$ cat config.mk
export PLATFORM = asap7
export DESIGN_NAME = ripple_count_capture
export DESIGN_NICKNAME = d
export VERILOG_FILES = /design/src/rtl/ripple_count_capture_pkg.sv /design/src/rtl/ripple_count_capture_bus_sync_ff.sv /design/src/rtl/ripple_count_capture.sv
export SDC_FILE = /design/constraint.sdc
export NUM_CORES = 1
export LEC_CHECK = 0
export BUFFER_PORTS_ARGS = -buffer_cell BUFx2_ASAP7_75t_R
export CAP_MARGIN = 40
export CORE_UTILIZATION = 59
export CORNER = TC
export CTS_BUF_LIST = BUFx4_ASAP7_75t_R BUFx8_ASAP7_75t_R
export CTS_CLUSTER_SIZE = 8
export DETAILED_ROUTE_END_ITERATION = 10
export GPL_TIMING_DRIVEN = 1
export PLACE_DENSITY = 0.82
export RECOVER_POWER = 100
export SYNTH_ARGS = -nofsm -noshare
export SYNTH_HDL_FRONTEND = slang
export SYNTH_SLANG_ARGS = --single-unit
$ cat constraint.sdc
# times in ps, capacitances in fF
create_clock -name clk -period 308 [get_ports clk]
set_input_delay 15.4 -clock clk [delete_from_list [all_inputs] [get_ports clk]]
set_output_delay 15.4 -clock clk [all_outputs]
set_load 3 [all_outputs]
$ cat src/rtl/ripple_count_capture_pkg.sv
// Shared types and step-flag arithmetic for the ripple counter capture block.
package ripple_count_capture_pkg;

  localparam int MAX_W = 32;

  typedef enum logic {IDLE, PEND} state_t;

  typedef struct packed {
    logic wrap;
    logic skip;
  } flags_t;

  // Step is taken modulo 2^w; a legal single step is +1 (up) or -1 (down).
  function automatic flags_t step_flags(input logic [MAX_W-1:0] nv,
                                        input logic [MAX_W-1:0] ov,
                                        input int               w,
                                        input logic             up);
    logic [MAX_W-1:0] mask;
    logic [MAX_W-1:0] delta;
    flags_t           f;
    mask   = (w >= MAX_W) ? '1 : ((MAX_W'(1) << w) - MAX_W'(1));
    delta  = (nv - ov) & mask;
    f.wrap = up ? (nv < ov) : (nv > ov);
    f.skip = up ? (delta != MAX_W'(1)) : (delta != mask);
    return f;
  endfunction

endpackage

$ cat src/rtl/ripple_count_capture_bus_sync_ff.sv
// Multi-stage flop chain synchroniser for a bus; each bit is synchronised independently.
module bus_sync_ff #(
  parameter int WIDTH       = 4,
  parameter int SYNC_STAGES = 2
) (
  input  logic             clk,
  input  logic             rst,
  input  logic [WIDTH-1:0] d,
  output logic [WIDTH-1:0] q
);

  logic [SYNC_STAGES-1:0][WIDTH-1:0] ff;

  always_ff @(posedge clk or negedge rst) begin
    if (!rst) begin
      ff <= '0;
    end else begin
      ff[0] <= d;
      for (int i = 1; i < SYNC_STAGES; i++) ff[i] <= ff[i-1];
    end
  end

  assign q = ff[SYNC_STAGES-1];

endmodule

$ cat src/rtl/ripple_count_capture.sv
// Captures settled values of an asynchronous ripple counter and reports each change
// as a valid/ready event tagged with wrap and step-skip flags.
module ripple_count_capture
  import ripple_count_capture_pkg::*;
#(
  parameter int WIDTH       = 4,
  parameter int SYNC_STAGES = 2,
  parameter int STABLE_CNT  = 2,
  parameter bit UP_MODE     = 1'b1
) (
  input  logic             clk,
  input  logic             rst,
  input  logic [WIDTH-1:0] cnt_in,
  input  logic             out_ready,
  output logic             out_valid,
  output logic [WIDTH-1:0] out_count,
  output logic             out_wrap,
  output logic             out_skip,
  output logic             out_ovf
);

  localparam int SW = $clog2(STABLE_CNT + 1);

  logic [WIDTH-1:0] sync_q, prev_q, settled;
  logic [SW-1:0]    stab_cnt, stab_nxt;
  logic             accept, evt, load, set_ovf;
  flags_t           flg;
  state_t           state, state_nxt;

  bus_sync_ff #(.WIDTH(WIDTH), .SYNC_STAGES(SYNC_STAGES)) u_sync (
    .clk (clk),
    .rst (rst),
    .d   (cnt_in),
    .q   (sync_q)
  );

  // Any movement of the synchronised bus restarts the stability window, so
  // incoherent mid-ripple samples never survive long enough to be accepted.
  always_comb begin
    stab_nxt = stab_cnt;
    if (sync_q != prev_q)                    stab_nxt = SW'(1);
    else if (stab_cnt != SW'(STABLE_CNT))    stab_nxt = stab_cnt + SW'(1);
  end

  assign accept = (stab_nxt == SW'(STABLE_CNT));
  assign evt    = accept && (sync_q != settled);
  assign flg    = step_flags(MAX_W'(sync_q), MAX_W'(settled), WIDTH, UP_MODE);

  always_ff @(posedge clk or negedge rst) begin
    if (!rst) begin
      prev_q   <= '0;
      stab_cnt <= '0;
      settled  <= '0;
    end else begin
      prev_q   <= sync_q;
      stab_cnt <= stab_nxt;
      if (evt) settled <= sync_q;
    end
  end

  always_ff @(posedge clk or negedge rst) begin
    if (!rst) state <= IDLE;
    else      state <= state_nxt;
  end

  // Settled tracking continues while an event is stalled, so a dropped
  // event only costs its report, never the reference for later flags.
  always_comb begin
    state_nxt = state;
    load      = 1'b0;
    set_ovf   = 1'b0;
    case (state)
      IDLE: if (evt) begin
        load      = 1'b1;
        state_nxt = PEND;
      end
      PEND: begin
        if (out_ready) begin
          if (evt) load = 1'b1;
          else     state_nxt = IDLE;
        end else if (evt) begin
          set_ovf = 1'b1;
        end
      end
      default: state_nxt = IDLE;
    endcase
  end

  always_ff @(posedge clk or negedge rst) begin
    if (!rst) begin
      out_count <= '0;
      out_wrap  <= 1'b0;
      out_skip  <= 1'b0;
      out_ovf   <= 1'b0;
    end else begin
      if (load) begin
        out_count <= sync_q;
        out_wrap  <= flg.wrap;
        out_skip  <= flg.skip;
      end
      if (set_ovf) out_ovf <= 1'b1;
    end
  end

  assign out_valid = (state == PEND);

endmodule

==> results.md <==
* Ys async rst share at between 90% and 100%
* Via density at 5.53
* Max Slew Vio Count at 0
* CP Capture Type: flop
* Clock Latency Late Sink at around 54 ps
* Peak VDD IR at 0.00916 V
* Core area at 27.4 um2
* Post-CTS setup-driven buffer insertion count at 0
* Area Growth Syn to Fin at 26.2%
* IO buf count at 14
* Via count at 1,089
* CTS resizes at 0
* Die Width at 7.42 um
* First-pass GRT wire length at roughly 470 um
* Most common cell after layout, fill and taps aside: BUFx2
* Slew @ Worst Pin at 112 ps
* Post-synthesis cell count at ~100
* Register area share after synthesis at 56.8%
* Outcome: completed
* Sink Count at 26
* Vias in the first global route at 1,047
* Commonest register cell after synthesis: DFFASRHQNx1
* Avg Cell Area, Syn at about 0.17 um2
* Largest net degree at the start of global routing at 27
* Critical path cell sequence: XOR2x2 -> OR4x2 -> NAND2x2 -> OR2x6 -> AOI21x1 -> AOI22x1
* Hold Path Class: in2async
* Worst-path clk slew at 25 ps
* # rows at 19
* CP delay by family, top: simple AND/OR/NAND/NOR gates
* Worst slew margin at between 60% and 70%
* Fmax achieved at between 3 and 4 GHz
* Share of layout cells above drive strength 1 at 38.4%
* Final Net Count at 168
* Placed Instances at 180
* Post-synthesis register bit count at 26
* RSZ-0062 raised after global routing: no
* DIE AREA at around 55 um2
* Critical Path Max Stage Delay at between 80 and 90 ps
* CTS buffer count at 3
* Final setup fails at 0
* Leak pwr at between 10 and 15 nW
* Clock skew at 2.75 ps
* H-tree Lvls at 1
* Pwr dens at 14,400 nW/um2
* Crit path required time at between 300 and 400 ps
* CP bufs+invs at 0
* DR iter-0 viols at 34
* Placer Congestion at between 0.5 and 0.6
* Startpoint Class: flop
* Period utilization at 94.3%
* Fin crit period at 290 ps
* Fillcell total at 121
* Most frequent cells in the layout: 30 x BUFx2, 26 x DFFASRHQNx1, 26 x TIEHIx1, 20 x INVx1, 9 x OA21x2
* Crit-path max FO at 10
* Antenna Cells at 0
* Yosys cell types at 26
* Post-route ant nets at 0
* Drt pass-1 iters at 4
* Routed length per instance at around 1.4 um
* Cell Count, Final, Fillers Out at 197
* GRT overflow at 0
* IO Pins at 15
* Synth Cell Area at 17.4 um2
* CTS tree: done
* Drt total wl at 272 um
* Die height at 7.42 um
* Setup TNS at 0 ps
* Critical path type: reg2reg
* Syn. warnings at 1
* MaxCap Viol Count at 0
* DRC violations left at 0
* Final Hold Fails at 0
* Total GRT Usage at 6.54%
* Slowest CP cell: DFFASRHQNx1
* Clock tree root buffer cell: BUFx4
* Starting density of the core at 63.3%
* Critical path data arrival time at approximately 330 ps
* Clk buf depth at 2
* Hold_buf cts at 14
* Hpwl dp at 196 um
-- flip-flops by register name, summed over array words and instances, names as in the netlist --
register,count
out_count,4
u_sync.ff,4
out_ovf,1
stab_cnt,2
out_valid,1
prev_q,4
out_skip,1
u_sync.q,4
out_wrap,1
settled,4
-- cell usage after synthesis, types with 2 or more instances --
cell | number | share of area, %
OA21x2 | 9 | 5.3
DFFASRHQNx1 | 26 | 57
NOR2x1 | 2 | 1.0
AO21x1 | 7 | 3.5
XNOR2x2 | 4 | 3.7
XOR2x2 | 5 | 4.6
AND3x1 | 2 | 1.0
NAND2x1 | 4 | 2.0
OA211x2 | 2 | 1.3
OR3x1 | 5 | 2.5
MAJx2 | 2 | 1.5
INVx1 | 20 | 5.0
-- layer usage --
layer	up-vias	GRT usage (%)	wire length, um
M7	-	0	0
M6	0	0	0
M5	0	2.00	4
M4	13	1.96	23
M3	66	15.0	160
M2	594	12.6	83
M1	416	-	-
-- area by class of cell --
class | instances | area, um2 | share of cell area (%)
flip-flops and latches | 26 | 9.86 | 45.0
inverters | 20 | 0.875 | 3.99
well taps | 38 | 1.11 | 5.06
repair buffers | 30 | 2.19 | 9.99
multi-input cells | 54 | 6.43 | 29.4
clock buffers | 3 | 0.306 | 1.40
tie cells | 26 | 1.14 | 5.19
-- metrics by stage --
stage / util, % / cell area, um2 / setup WS, ps / hold WS (ps) / total power [W]
final: 79.9 / 21.9 / 17.5 / 4.87 / 0.000316
after global routing: 79.9 / 21.9 / 8.56 / 7.08 / 0.000326
after CTS: 80.0 / 21.9 / 19.1 / 6.82 / 0.000317
after detailed placement: 75.1 / 20.6 / 16.1 / 20.9 / 0.000270
after global placement: 75.1 / 20.6 / 21.8 / 20.9 / 0.000268
after floorplan: - / 18.4 / 27.2 / -5.76 / 0.000244
-- final timing paths --
kind                         startpoint     endpoint  slack, ps  cells past startpoint
min in group clk              out_ready    out_valid          7                      3
hold / removal                      rst     out_wrap          5                      3
max in group asynchronous           rst   settled[2]        275                      3
setup reg to reg            u_sync.q[1]     out_skip         18                      6
hold reg to reg            u_sync.ff[3]  u_sync.q[3]         46                      1
setup / recovery            u_sync.q[1]     out_skip         18                      6
-- where the power goes --
part / internal, W / switching [W] / leakage (nW)
clock: 0.0000179 / 0.0000274 / 0.358
sequential: 0.000120 / 0.0000143 / 4.72
combinational: 0.0000709 / 0.0000661 / 8.45
total: 0.000209 / 0.000108 / 13.5
-- cell families (layout without fill, tap and decap cells) --
group / Yosys count / in the layout / synth area share (%)
other: 1 / 26 / 0.252
flip-flops: 26 / 26 / 56.8
buffers and inverters: 21 / 53 / 5.88
AO/OA/AOI/OAI: 22 / 22 / 13.4
XOR/XNOR: 10 / 10 / 9.33
adder cells (fa/ha/maj): 2 / 2 / 1.51
AND/OR/NAND/NOR: 20 / 20 / 12.9
-- tightest hold or removal path, delay by kind of cell --
family | cells | cell delay, ps
buffers and inverters | 3 | 80
Power figures use the tool's default switching activity.
